File: src/rtl/vec_pkg.sv
// Shared types for the scalar/vector memory-port arbiter.
package vec_pkg;

    // Which requester a memory access (and its read response) belongs to.
    typedef enum logic {
        OWN_SCALAR = 1'b0,
        OWN_VECTOR = 1'b1
    } mem_owner_e;

    // Arbiter state: free arbitration or locked to a vector burst.
    typedef enum logic {
        ARB_IDLE   = 1'b0,
        ARB_VBURST = 1'b1
    } arb_state_e;

    // Tag carried alongside each access while its read data is outstanding.
    typedef struct packed {
        logic       valid;
        mem_owner_e owner;
    } rsp_tag_t;

    localparam rsp_tag_t RSP_TAG_NONE = '{valid: 1'b0, owner: OWN_SCALAR};

endpackage

File: src/rtl/vec_rsp_tracker.sv
// Fixed-latency delay line of response tags; the head lines up with mem_rdata.
module vec_rsp_tracker
    import vec_pkg::*;
#(
    parameter int MEM_LAT = 1
) (
    input  logic     clk,
    input  logic     n_rst,
    input  rsp_tag_t i_push,
    output rsp_tag_t o_head,
    output logic     o_any_valid
);

    rsp_tag_t r_pipe [MEM_LAT];

    // Advance every tag one stage per cycle; a tag is pushed every cycle (valid=0 when idle).
    always_ff @(posedge clk or negedge n_rst) begin
        if (!n_rst) begin
            for (int i = 0; i < MEM_LAT; i++) begin
                r_pipe[i] <= RSP_TAG_NONE;
            end
        end else begin
            r_pipe[0] <= i_push;
            for (int i = 1; i < MEM_LAT; i++) begin
                r_pipe[i] <= r_pipe[i-1];
            end
        end
    end

    assign o_head = r_pipe[MEM_LAT-1];

    // Report whether any read is still travelling through the delay line.
    always_comb begin
        o_any_valid = 1'b0;
        for (int i = 0; i < MEM_LAT; i++) begin
            o_any_valid = o_any_valid | r_pipe[i].valid;
        end
    end

endmodule

File: src/rtl/vec_mem_arbiter.sv
// Round-robin arbiter sharing one memory port between scalar accesses and
// locked multi-beat vector bursts, with owner-routed fixed-latency read data.
module vec_mem_arbiter
    import vec_pkg::*;
#(
    parameter int XLEN      = 32,
    parameter int SEW       = 32,
    parameter int MEM_LAT   = 1,
    parameter int MAX_BURST = 16
) (
    input  logic            clk,
    input  logic            n_rst,
    input  logic            sc_req,
    input  logic            sc_we,
    input  logic [XLEN-1:0] sc_addr,
    input  logic [XLEN-1:0] sc_wdata,
    output logic            sc_gnt,
    output logic            sc_rvalid,
    input  logic            vec_req,
    input  logic            vec_we,
    input  logic [XLEN-1:0] vec_addr,
    input  logic [SEW-1:0]  vec_wdata,
    input  logic            vec_last,
    output logic            vec_gnt,
    output logic            vec_rvalid,
    output logic [SEW-1:0]  rdata,
    output logic            mem_req,
    output logic            mem_we,
    output logic [XLEN-1:0] mem_addr,
    output logic [SEW-1:0]  mem_wdata,
    input  logic [SEW-1:0]  mem_rdata,
    output logic            busy,
    output logic            burst_err
);

    localparam int             CNT_W   = $clog2(MAX_BURST + 1);
    localparam logic [CNT_W-1:0] MAX_CNT = CNT_W'(MAX_BURST);
    localparam logic [CNT_W-1:0] ONE_CNT = CNT_W'(1);

    if (SEW != XLEN) begin : g_sew_check
        $error("vec_mem_arbiter: SEW must equal XLEN");
    end
    if (MEM_LAT < 1) begin : g_lat_check
        $error("vec_mem_arbiter: MEM_LAT must be at least 1");
    end
    if (MAX_BURST < 2) begin : g_burst_check
        $error("vec_mem_arbiter: MAX_BURST must be at least 2");
    end

    arb_state_e       r_state;
    mem_owner_e       r_rr_ptr;
    logic [CNT_W-1:0] r_beat_cnt;
    logic             r_burst_err;

    logic             w_sc_gnt;
    logic             w_vec_gnt;
    logic [CNT_W-1:0] w_cnt_inc;
    rsp_tag_t         w_push;
    rsp_tag_t         w_head;
    logic             w_inflight;

    assign w_cnt_inc = r_beat_cnt + ONE_CNT;

    // Grant decision: round-robin on contention while idle, vector only while locked.
    always_comb begin
        w_sc_gnt  = 1'b0;
        w_vec_gnt = 1'b0;
        case (r_state)
            ARB_IDLE: begin
                if (sc_req && vec_req) begin
                    if (r_rr_ptr == OWN_SCALAR) begin
                        w_sc_gnt = 1'b1;
                    end else begin
                        w_vec_gnt = 1'b1;
                    end
                end else begin
                    w_sc_gnt  = sc_req;
                    w_vec_gnt = vec_req;
                end
            end
            ARB_VBURST: begin
                w_vec_gnt = vec_req;
            end
            default: begin
                w_sc_gnt  = 1'b0;
                w_vec_gnt = 1'b0;
            end
        endcase
    end

    // Arbitration FSM: burst lock, round-robin pointer, beat counter and sticky overrun flag.
    always_ff @(posedge clk or negedge n_rst) begin
        if (!n_rst) begin
            r_state     <= ARB_IDLE;
            r_rr_ptr    <= OWN_SCALAR;
            r_beat_cnt  <= '0;
            r_burst_err <= 1'b0;
        end else begin
            case (r_state)
                ARB_IDLE: begin
                    if (sc_req && vec_req) begin
                        r_rr_ptr <= w_vec_gnt ? OWN_SCALAR : OWN_VECTOR;
                    end
                    if (w_vec_gnt && !vec_last) begin
                        r_state    <= ARB_VBURST;
                        r_beat_cnt <= ONE_CNT;
                    end
                end
                ARB_VBURST: begin
                    if (w_vec_gnt) begin
                        if (vec_last) begin
                            r_state    <= ARB_IDLE;
                            r_rr_ptr   <= OWN_SCALAR;
                            r_beat_cnt <= '0;
                        end else if (w_cnt_inc == MAX_CNT) begin
                            // Runaway burst: flag it and release the port.
                            r_burst_err <= 1'b1;
                            r_state     <= ARB_IDLE;
                            r_rr_ptr    <= OWN_SCALAR;
                            r_beat_cnt  <= '0;
                        end else begin
                            r_beat_cnt <= w_cnt_inc;
                        end
                    end
                end
                default: begin
                    r_state    <= ARB_IDLE;
                    r_rr_ptr   <= OWN_SCALAR;
                    r_beat_cnt <= '0;
                end
            endcase
        end
    end

    // Memory port mux driven from whichever requester holds the grant.
    always_comb begin
        mem_req   = w_sc_gnt | w_vec_gnt;
        mem_we    = 1'b0;
        mem_addr  = {XLEN{1'b0}};
        mem_wdata = {SEW{1'b0}};
        if (w_vec_gnt) begin
            mem_we    = vec_we;
            mem_addr  = vec_addr;
            mem_wdata = vec_wdata;
        end else if (w_sc_gnt) begin
            mem_we    = sc_we;
            mem_addr  = sc_addr;
            mem_wdata = sc_wdata;
        end else begin
            mem_we    = 1'b0;
            mem_addr  = {XLEN{1'b0}};
            mem_wdata = {SEW{1'b0}};
        end
    end

    // Tag for this cycle's access: only reads expect data back.
    always_comb begin
        w_push.valid = mem_req & ~mem_we;
        w_push.owner = w_vec_gnt ? OWN_VECTOR : OWN_SCALAR;
    end

    vec_rsp_tracker #(
        .MEM_LAT (MEM_LAT)
    ) u_rsp_tracker (
        .clk         (clk),
        .n_rst       (n_rst),
        .i_push      (w_push),
        .o_head      (w_head),
        .o_any_valid (w_inflight)
    );

    assign sc_gnt     = w_sc_gnt;
    assign vec_gnt    = w_vec_gnt;
    assign sc_rvalid  = w_head.valid & (w_head.owner == OWN_SCALAR);
    assign vec_rvalid = w_head.valid & (w_head.owner == OWN_VECTOR);
    assign rdata      = w_head.valid ? mem_rdata : {SEW{1'b0}};
    assign busy       = (r_state == ARB_VBURST) | w_inflight;
    assign burst_err  = r_burst_err;

endmodule
File: config.mk
export PLATFORM = ihp-sg13g2
export DESIGN_NAME = vec_mem_arbiter
export DESIGN_NICKNAME = d
export VERILOG_FILES = /design/src/rtl/vec_pkg.sv /design/src/rtl/vec_rsp_tracker.sv /design/src/rtl/vec_mem_arbiter.sv
export SDC_FILE = /design/constraint.sdc
export NUM_CORES = 1
export LEC_CHECK = 0
export BUFFER_PORTS_ARGS = -buffer_cell sg13g2_buf_2
export CELL_PAD_IN_SITES_DETAIL_PLACEMENT = 2
export CELL_PAD_IN_SITES_GLOBAL_PLACEMENT = 2
export CORE_MARGIN = 20
export CORE_UTILIZATION = 13
export DETAILED_ROUTE_END_ITERATION = 12
export PLACE_DENSITY_LB_ADDON = 0.05
export SYNTH_ARGS = -nofsm -noshare
export SYNTH_HDL_FRONTEND = slang
export SYNTH_SLANG_ARGS = --single-unit
File: constraint.sdc
create_clock -name clk -period 0.8 [get_ports clk]
set_input_delay 0.08 -clock clk [delete_from_list [all_inputs] [get_ports clk]]
set_output_delay 0.08 -clock clk [all_outputs]
set_load 0.01 [all_outputs]
==> reports/results.ini, run 1 <==
[global_route]
antenna_found_initial=0
grt_usage=0.0654
grt_overflow=0
grt_start_max_net_pins=9
grt_pass1_wl_mm=28.2
grt_pass1_vias=3522

[sta]
clock_skew_ns=0.000947
drv_fanout=0
hold_violations=0
slew_headroom=0.932
drv_slew=0
worst_pin_slew_ns=0.170
max_freq_mhz=910
setup_viol=78
period_share=1.37
fin_ws_ns=-0.299
rsz0062_at_grt=true
whs_ns=0.127
post-route-min-period_ns=1.10

[cells_and_area]
drive_gt1_frac=0.521
final_common_cell=buf_2
layout_common_cells=buf_2, inv_1, o21ai_1
area_growth_pct=110
n_antenna_cell=0
nets=820
post-route-util=0.286
fillers=1835

[placement]
io_buffers=270
hpwlAfterDp_mm=18.1
gp_congestion=0.608

[die]
fp-row-count=40
nWellTaps=0
initial_utilization=0.136
die_area_mm2=0.0390
core_mm2=0.0237
io_pins=271
die_x_um=198
die_y_um=198

[clock_network]
cts.reportedPaths.clkPinSlew_ns=0.03
clockBufferDepth=2
cts_buffers=3
holdBufCountCts=0
clk_latency_ns=0.12
cts_tree=done
htreeDepth=1
cts.sinks=10
cts_root_buf=buf_8

[synthesis]
ys_ff_latch=10
synthXorXnorAreaFrac=0
synth_largest_area_cell=o21ai_1
ys_seq_area_frac=0.152
syn_area_per_cell_um2=9.96
synth_comb_area_leader=simple AND/OR/NAND/NOR gates
synth_compound_area_frac=0.222
yosysTopAreaCellShare=0.197
synth_area_mm2=0.00323
yosysUniqueCellTypes=21
synth_simple_gate_area_share=0.387
syn_nets=491
ys_warn_count=1
synth_area_leaders=o21ai_1, nand3_1, dfrbpq_1
syn-instance-count=324
synth_mux_area_frac=0

[pwr]
p_int_uw=3030
power_frac_comb=0.721
switching_power_uw=1790
p_total_uw=4830
switching_share=0.371
power.share.sequential=0.195
p_per_area_mw_per_mm2=712
pwr-share-clk=0.084
p_leak_uw=1.09
ir_worst_vdd_mv=11.4

[routing]
ant_nets=0
drt_iter0_markers=89
drt-vias-per-instance=4.76
totalWireLength_mm=20.2
wl_per_cell_um=31.0
metal2_length_mm=9.99
first_pass_iters=4
wl_metal3_mm=10.2
wl_metal4_um=19
drc=0
via_count=3099

[run]
drv_cap=0

[setup_path]
cp_common_cell=buf_2
path_cells=nand2b_1, o21ai_1, buf_2, buf_8, buf_2, o21ai_1, buf_2
cp-end-kind=output port
crit_slowest_cell=dfrbpq_2
cp_top_family=buffers and inverters
critPathKind=flip-flop to output port
required_ns=0.72
slowest_delay_ns=0.19
cp_max_fo=8
arrival_ns=1.02
critPathBufInv=4
startpoint_type=flip-flop

[min_path]
worstHoldPathType=input pin to flip-flop

[status]
violations=setup timing
status=finished, violations left

-- through the flow --
| stage | instance area, um2 | cells | setup slack (ns) | TNS, ns |
|---|---|---|---|---|
| floorplan | 3230 | 324 | 0.00880 | 0 |
| global placement | 6050 | 630 | -0.142 | -7.92 |
| detailed placement | 6050 | 630 | -0.191 | -11.55 |
| finish | 6790 | 651 | -0.299 | -19.02 |
| CTS | 6410 | 642 | -0.295 | -18.51 |
| global route | 6790 | 651 | -0.409 | -27.23 |
-- synthesized netlist by cell type --
master and instances:
a221oi_1 5, and2_1 34, buf_2 14, buf_8 8
nand2b_1 3, o21ai_1 70, inv_1 73, or2_1 3
nand3b_1 6, nor2b_1 7, buf_1 7, dfrbpq_1 10
nor3_1 1, nor2b_2 1, inv_2 1, nand3_1 69
nor2_1 1, a21oi_1 1, or3_1 2, nand4_1 2
nand2_1 6
-- layout make-up --
cell class	instances	area [um2]	share of cell area
Multi-Input combinational cell	211	1990	0.293
Timing Repair Buffer	353	3810	0.561
Inverter	74	417	0.0615
Sequential cell	10	497	0.0733
Clock buffer	3	70.8	0.0104
-- cell families after synthesis --
kind of cell | after synthesis
simple gates | 135
buf+inv | 103
compound gates | 76
flops | 10
-- power groups by stage --
stage / Sequential (uW) / Clock (uW) / Combinational (uW)
2_1_floorplan: 946 / 0 / 1350
5_1_grt: 954 / 446 / 3800
4_1_cts: 939 / 424 / 3220
3_3_place_gp: 926 / 0 / 2960
3_5_place_dp: 929 / 0 / 2990
6_report: 942 / 407 / 3480
-- path summary, 6_finish.rpt --
| check | start | end | slack, ns | cells after the start |
|---|---|---|---|---|
| max in group asynchronous | n_rst | burst_err | 0.42 | 2 |
| setup / recovery | r_state | mem_addr[31] | -0.30 | 7 |
| hold reg to reg | r_beat_cnt[4] | r_beat_cnt[4] | 0.30 | 2 |
| hold / removal | sc_we | u_rsp_tracker.o_any_valid | 0.13 | 2 |
| setup reg to reg | r_state | u_rsp_tracker.o_any_valid | -0.29 | 8 |
| min in group asynchronous | n_rst | r_beat_cnt[4] | 0.22 | 1 |
-- routing by layer --
layer / track usage / vias to the layer above / part of all wire
Metal5: 0 / - / 0
Metal4: 0 / 0 / 0.00094
Metal3: 0.117 / 3 / 0.50
Metal2: 0.147 / 1383 / 0.49
Metal1: - / 1713 / -
-- worst register-to-register path, stage delays in order, from the launching register on --
cell	delay [ns]
dfrbpq_2	0.19
nand2b_1	0.09
o21ai_1	0.13
buf_2	0.14
buf_8	0.10
buf_16	0.07
inv_8	0.02
buf_2	0.06
a221oi_1	0.13
-- registers in the layout, indices dropped and copies added, names as in the netlist --
signal and count:
r_beat_cnt 5, r_state 1, r_rr_ptr 1, u_rsp_tracker.o_head 1, u_rsp_tracker.o_any_valid 1, burst_err 1
-- what timing repair did --
action / 4_1_cts / 5_1_grt
setup endpoints to repair: 82 / 105
resized for setup: 29 / 32
setup buffers: 9 / 9
pin swaps: 4 / 19
endpoints found under the hold margin: 0 / 0
Note: power is estimated with default switching activity, not from simulation.
==> run 2: changes to the inputs <==
BUFFER_PORTS_ARGS = default   (was -buffer_cell sg13g2_buf_2)
CORE_UTILIZATION = 25   (was 13)
DONT_BUFFER_PORTS = 1   (was default)
==> reports/results.ini, run 2 (synthesis results as in run 1) <==
[status]
status=finished, violations left
violations=setup timing

[routing]
wl_per_cell_um=39.0
drt_iter0_markers=86
ant_nets=0
totalWireLength_mm=14.7
drt-vias-per-instance=5.90
first_pass_iters=4
via_count=2217
drc=0

[cells_and_area]
fillers=928
nets=545
regMostFlops=r_beat_cnt
n_antenna_cell=0
area_growth_pct=33.6
post-route-util=0.347
layout_common_cells=inv_1, o21ai_1, nand3_1
largest_reg_flops=5
drive_gt1_frac=0.207
final_common_cell=inv_1

[die]
io_pins=271
die_y_um=154
die_x_um=154
die_area_mm2=0.0236
fp-row-count=29
core_mm2=0.0124
initial_utilization=0.260
nWellTaps=0

[sta]
worst_pin_slew_ns=0.217
fin_ws_ns=-0.330
period_share=1.41
rsz0062_at_grt=true
hold_violations=0
clock_skew_ns=0.00206
drv_slew=0
post-route-min-period_ns=1.13
drv_fanout=0
slew_headroom=0.914
setup_viol=94
max_freq_mhz=885

[pwr]
switching_power_uw=1490
p_per_area_mw_per_mm2=879
p_total_uw=3790
power.share.sequential=0.244
ir_worst_vdd_mv=22.5
power_frac_comb=0.690
switching_share=0.394
p_leak_uw=0.525
p_int_uw=2300
pwr-share-clk=0.066

[clock_network]
clockBufferDepth=2
cts.sinks=10
clk_latency_ns=0.17
cts.reportedPaths.clkPinSlew_ns=0.04
htreeDepth=1
cts_root_buf=buf_4
cts_tree=done
cts_buffers=3

[setup_path]
crit_start=r_state
reg2reg_to=u_rsp_tracker.o_any_valid
required_ns=0.72
worstRegToRegCells=9
r2r_slack_ns=-0.25
arrival_ns=1.05
path_cells=buf_2, buf_1, nor2b_2, buf_2, buf_8, buf_8, nand3_1, o21ai_1
cp-end-kind=output port
crit_slowest_cell=dfrbpq_2
reg2reg_from=r_state
cp_max_fo=7
startpoint_type=flip-flop
critPathKind=flip-flop to output port
slowest_delay_ns=0.19

[min_path]
worstHoldPathType=input pin to asynchronous set/reset pin

[placement]
hpwlAfterDp_mm=12.8
io_buffers=0
gp_congestion=0.646

[global_route]
grt_overflow=0
grt_start_max_net_pins=15
grt_pass1_wl_mm=19.7
antenna_found_initial=0
grt_usage=0.0768
grt_pass1_vias=2342

[run]
drv_cap=0

[run 2: layout make-up]
type                            instances  area, um2  share of cell area
Multi-Input combinational cell        211       2010               0.466
Timing Repair Buffer                   78       1350               0.314
Sequential cell                        10        492               0.114
Clock buffer                            3       43.5              0.0101
Inverter                               74        414              0.0960
[run 2: critical path, delay by kind of cell, from the launching register on]
| kind | cells | cell delay [ns] |
|---|---|---|
| flops | 1 | 0.19 |
| compound gates | 1 | 0.13 |
| simple gates | 2 | 0.16 |
| buf+inv | 5 | 0.40 |
[run 2: worst max-delay path by stage]
stage                                           end
final                                   mem_addr[3]
after global routing                    mem_addr[3]
after CTS                             mem_wdata[18]
after detailed placement              mem_wdata[30]
after global placement                mem_wdata[25]
after floorplan           u_rsp_tracker.o_any_valid
[run 2: what timing repair did]
item,CTS,global route
hold endpoints to repair,0,2
pin swaps,25,67
resized for setup,41,36
setup buffers,11,6
hold buffers,0,2
setup endpoints to repair,94,94
[run 2: layer usage]
metal / GRT usage / share of wire / up-vias / wire (um)
Metal1: - / - / 1168 / -
Metal3: 0.132 / 0.50 / 10 / 7350
Metal2: 0.181 / 0.50 / 1039 / 7290
Metal5: 0 / 0 / - / 0
Metal4: 0 / 0.00082 / 0 / 12
[run 2: through the flow]
stage / TNS, ns / area [um2] / hold WS (ns) / worst slack (ns) / std cells
after floorplan: 0 / 3230 / 0.163 / 0.00880 / 324
after global placement: -5.84 / 3560 / 0.182 / -0.115 / 355
after detailed placement: -9.46 / 3560 / 0.182 / -0.172 / 355
after CTS: -22.17 / 3930 / 0.00405 / -0.333 / 368
after global routing: -25.33 / 4310 / 0.00363 / -0.393 / 376
final: -19.33 / 4310 / 0.00463 / -0.330 / 376
[run 2: power groups by stage]
| stage | sequential [uW] | clock, uW | combinational, uW |
|---|---|---|---|
| after floorplan | 946 | 0 | 1350 |
| after global placement | 929 | 0 | 2040 |
| after detailed placement | 932 | 0 | 2070 |
| after CTS | 927 | 258 | 2340 |
| after global routing | 938 | 280 | 2830 |
| final | 924 | 250 | 2620 |
==> run 3: changes to the inputs <==
ABC_AREA = 1   (was default)
CORE_UTILIZATION = 24   (was 25)
GPL_ROUTABILITY_DRIVEN = 0   (was default)
TNS_END_PERCENT = 5   (was default)
==> reports/results.ini, run 3 <==
[status]
status=finished, violations left
violations=setup timing

[clock_network]
htreeDepth=1
clockBufferDepth=2
cts_tree=done
cts.sinks=10
cts_root_buf=buf_4
cts_buffers=3
cts.reportedPaths.clkPinSlew_ns=0.05
clk_latency_ns=0.17

[routing]
drt-vias-per-instance=5.29
drc=0
via_count=2056
totalWireLength_mm=14.0
wl_per_cell_um=36.0
ant_nets=0
drt_iter0_markers=46
first_pass_iters=4

[die]
nWellTaps=0
die_y_um=153
die_x_um=153
die_area_mm2=0.0234
core_mm2=0.0123
io_pins=271
fp-row-count=29
initial_utilization=0.248

[cells_and_area]
regMostFlops=r_beat_cnt
largest_reg_flops=5
drive_gt1_frac=0.221
post_layout_nonfiller_instances=389
final_common_cell=nand2_1
area_growth_pct=25.8
nets=557
post-route-util=0.312
layout_common_cells=nand2_1, inv_1, o21ai_1
n_antenna_cell=0

[synthesis]
syn_nets=515
synth_most_common_cell=nand2_1
yosysUniqueCellTypes=18
synth_area_leaders=nand2_1, o21ai_1, inv_1
yosysTopAreaCellShare=0.261
synth_common_cells=nand2_1, inv_1, o21ai_1
synth_largest_area_cell=nand2_1
syn-instance-count=348
ys_ff_latch=10
ys_warn_count=1
synth_area_mm2=0.00306
synthFlopType=dfrbpq_1
ys_seq_area_frac=0.160
syn_area_per_cell_um2=8.78

[sta]
fin_ws_ns=-0.272
period_share=1.34
slew_headroom=0.895
drv_fanout=0
hold_violations=0
clock_skew_ns=0.00216
max_freq_mhz=933
setup_viol=78
rsz0062_at_grt=true
post-route-min-period_ns=1.07
drv_slew=0
worst_pin_slew_ns=0.264

[global_route]
grt_usage=0.0749
grt_pass1_wl_mm=18.8
antenna_found_initial=0
grt_start_max_net_pins=11
grt_overflow=0
grt_pass1_vias=2259

[setup_path]
cp-end-kind=output port
critPathKind=flip-flop to output port
cp_max_fo=8
startpoint_type=flip-flop
required_ns=0.72
arrival_ns=0.99

[min_path]
worstHoldPathType=input pin to asynchronous set/reset pin

[pwr]
ir_worst_vdd_mv=11.1
p_per_area_mw_per_mm2=596
p_leak_uw=0.531

[placement]
place_ws_ns=-0.103
dp_cells=381
hpwlAfterDp_mm=12.6
io_buffers=0

[run]
drv_cap=0

## run 3: cell count changes in the layout (fill, tap and decap cells not counted), sizes merged, moves of 5 or more
cell	previous run	this run
nor2	1	12
inv	74	111
and2	34	0
a221oi	5	0
buf	79	59
nand3b	6	0
nand3	69	1
nand2	6	113
nor2b	8	1
## run 3: logic make-up after synthesis
| logic type | synth area share |
|---|---|
| compound gates | 0.223 |
| flops | 0.160 |
| simple gates | 0.327 |
| buf+inv | 0.290 |
## run 3: layout make-up
type / instances / area [um2]
Fill cell: 969 / 8470
Sequential cell: 10 / 494
Timing Repair Buffer: 56 / 904
Multi-Input combinational cell: 208 / 1750
Inverter: 111 / 646
Clock buffer: 4 / 50.8
## run 3: routing by layer
metal   global-route usage  vias up  routed length, um
Metal1                   -     1092                  -
Metal2               0.186      948               7580
Metal3               0.121       16               6340
Metal4                   0        0                 85
Metal5                   0        -                  0
## run 3: path summary, 6_finish.rpt
kind | start | to | slack [ns] | depth (start not counted)
hold reg to reg | r_beat_cnt[4] | r_beat_cnt[4] | 0.28 | 2
hold / removal | n_rst | burst_err | 0.003 | 0
setup reg to reg | r_rr_ptr | r_beat_cnt[3] | -0.19 | 8
min in group clk | vec_last | burst_err | 0.09 | 3
max in group asynchronous | n_rst | r_beat_cnt[2] | 0.38 | 1
setup / recovery | r_rr_ptr | mem_addr[6] | -0.27 | 6
## run 3: timing repair
| item | in CTS | in global routing |
|---|---|---|
| resized for setup | 26 | 49 |
| endpoints found under the setup margin | 101 | 106 |
| hold endpoints to repair | 0 | 2 |
| hold buffers | 0 | 1 |
| gates cloned | 0 | 0 |
| setup buffers | 1 | 2 |
| pin swaps | 13 | 13 |
## run 3: power breakdown
part / internal, uW / total, uW / switching, uW
Clock: 152 / 279 / 126
Sequential: 756 / 786 / 30.1
Combinational: 524 / 1230 / 704
Total: 1430 / 2290 / 860
## run 3: through the flow
stage | instance area (um2) | total power, uW | TNS (ns) | hold slack (ns)
after floorplan | 3060 | 1470 | -0.0146 | 0.177
after global placement | 3350 | 1810 | -3.08 | 0.182
after detailed placement | 3350 | 1820 | -4.22 | 0.184
after CTS | 3580 | 2190 | -18.28 | 0.00403
after global routing | 3840 | 2450 | -21.64 | 0.000362
final | 3840 | 2290 | -15.81 | 0.00300
## run 3: critical path: stages, from the launching register on
cell and delay [ns]:
dfrbpq_1 0.19, nand2_2 0.05, nand2_2 0.06, nand2_2 0.11
buf_8 0.12, buf_4 0.09, o21ai_1 0.19
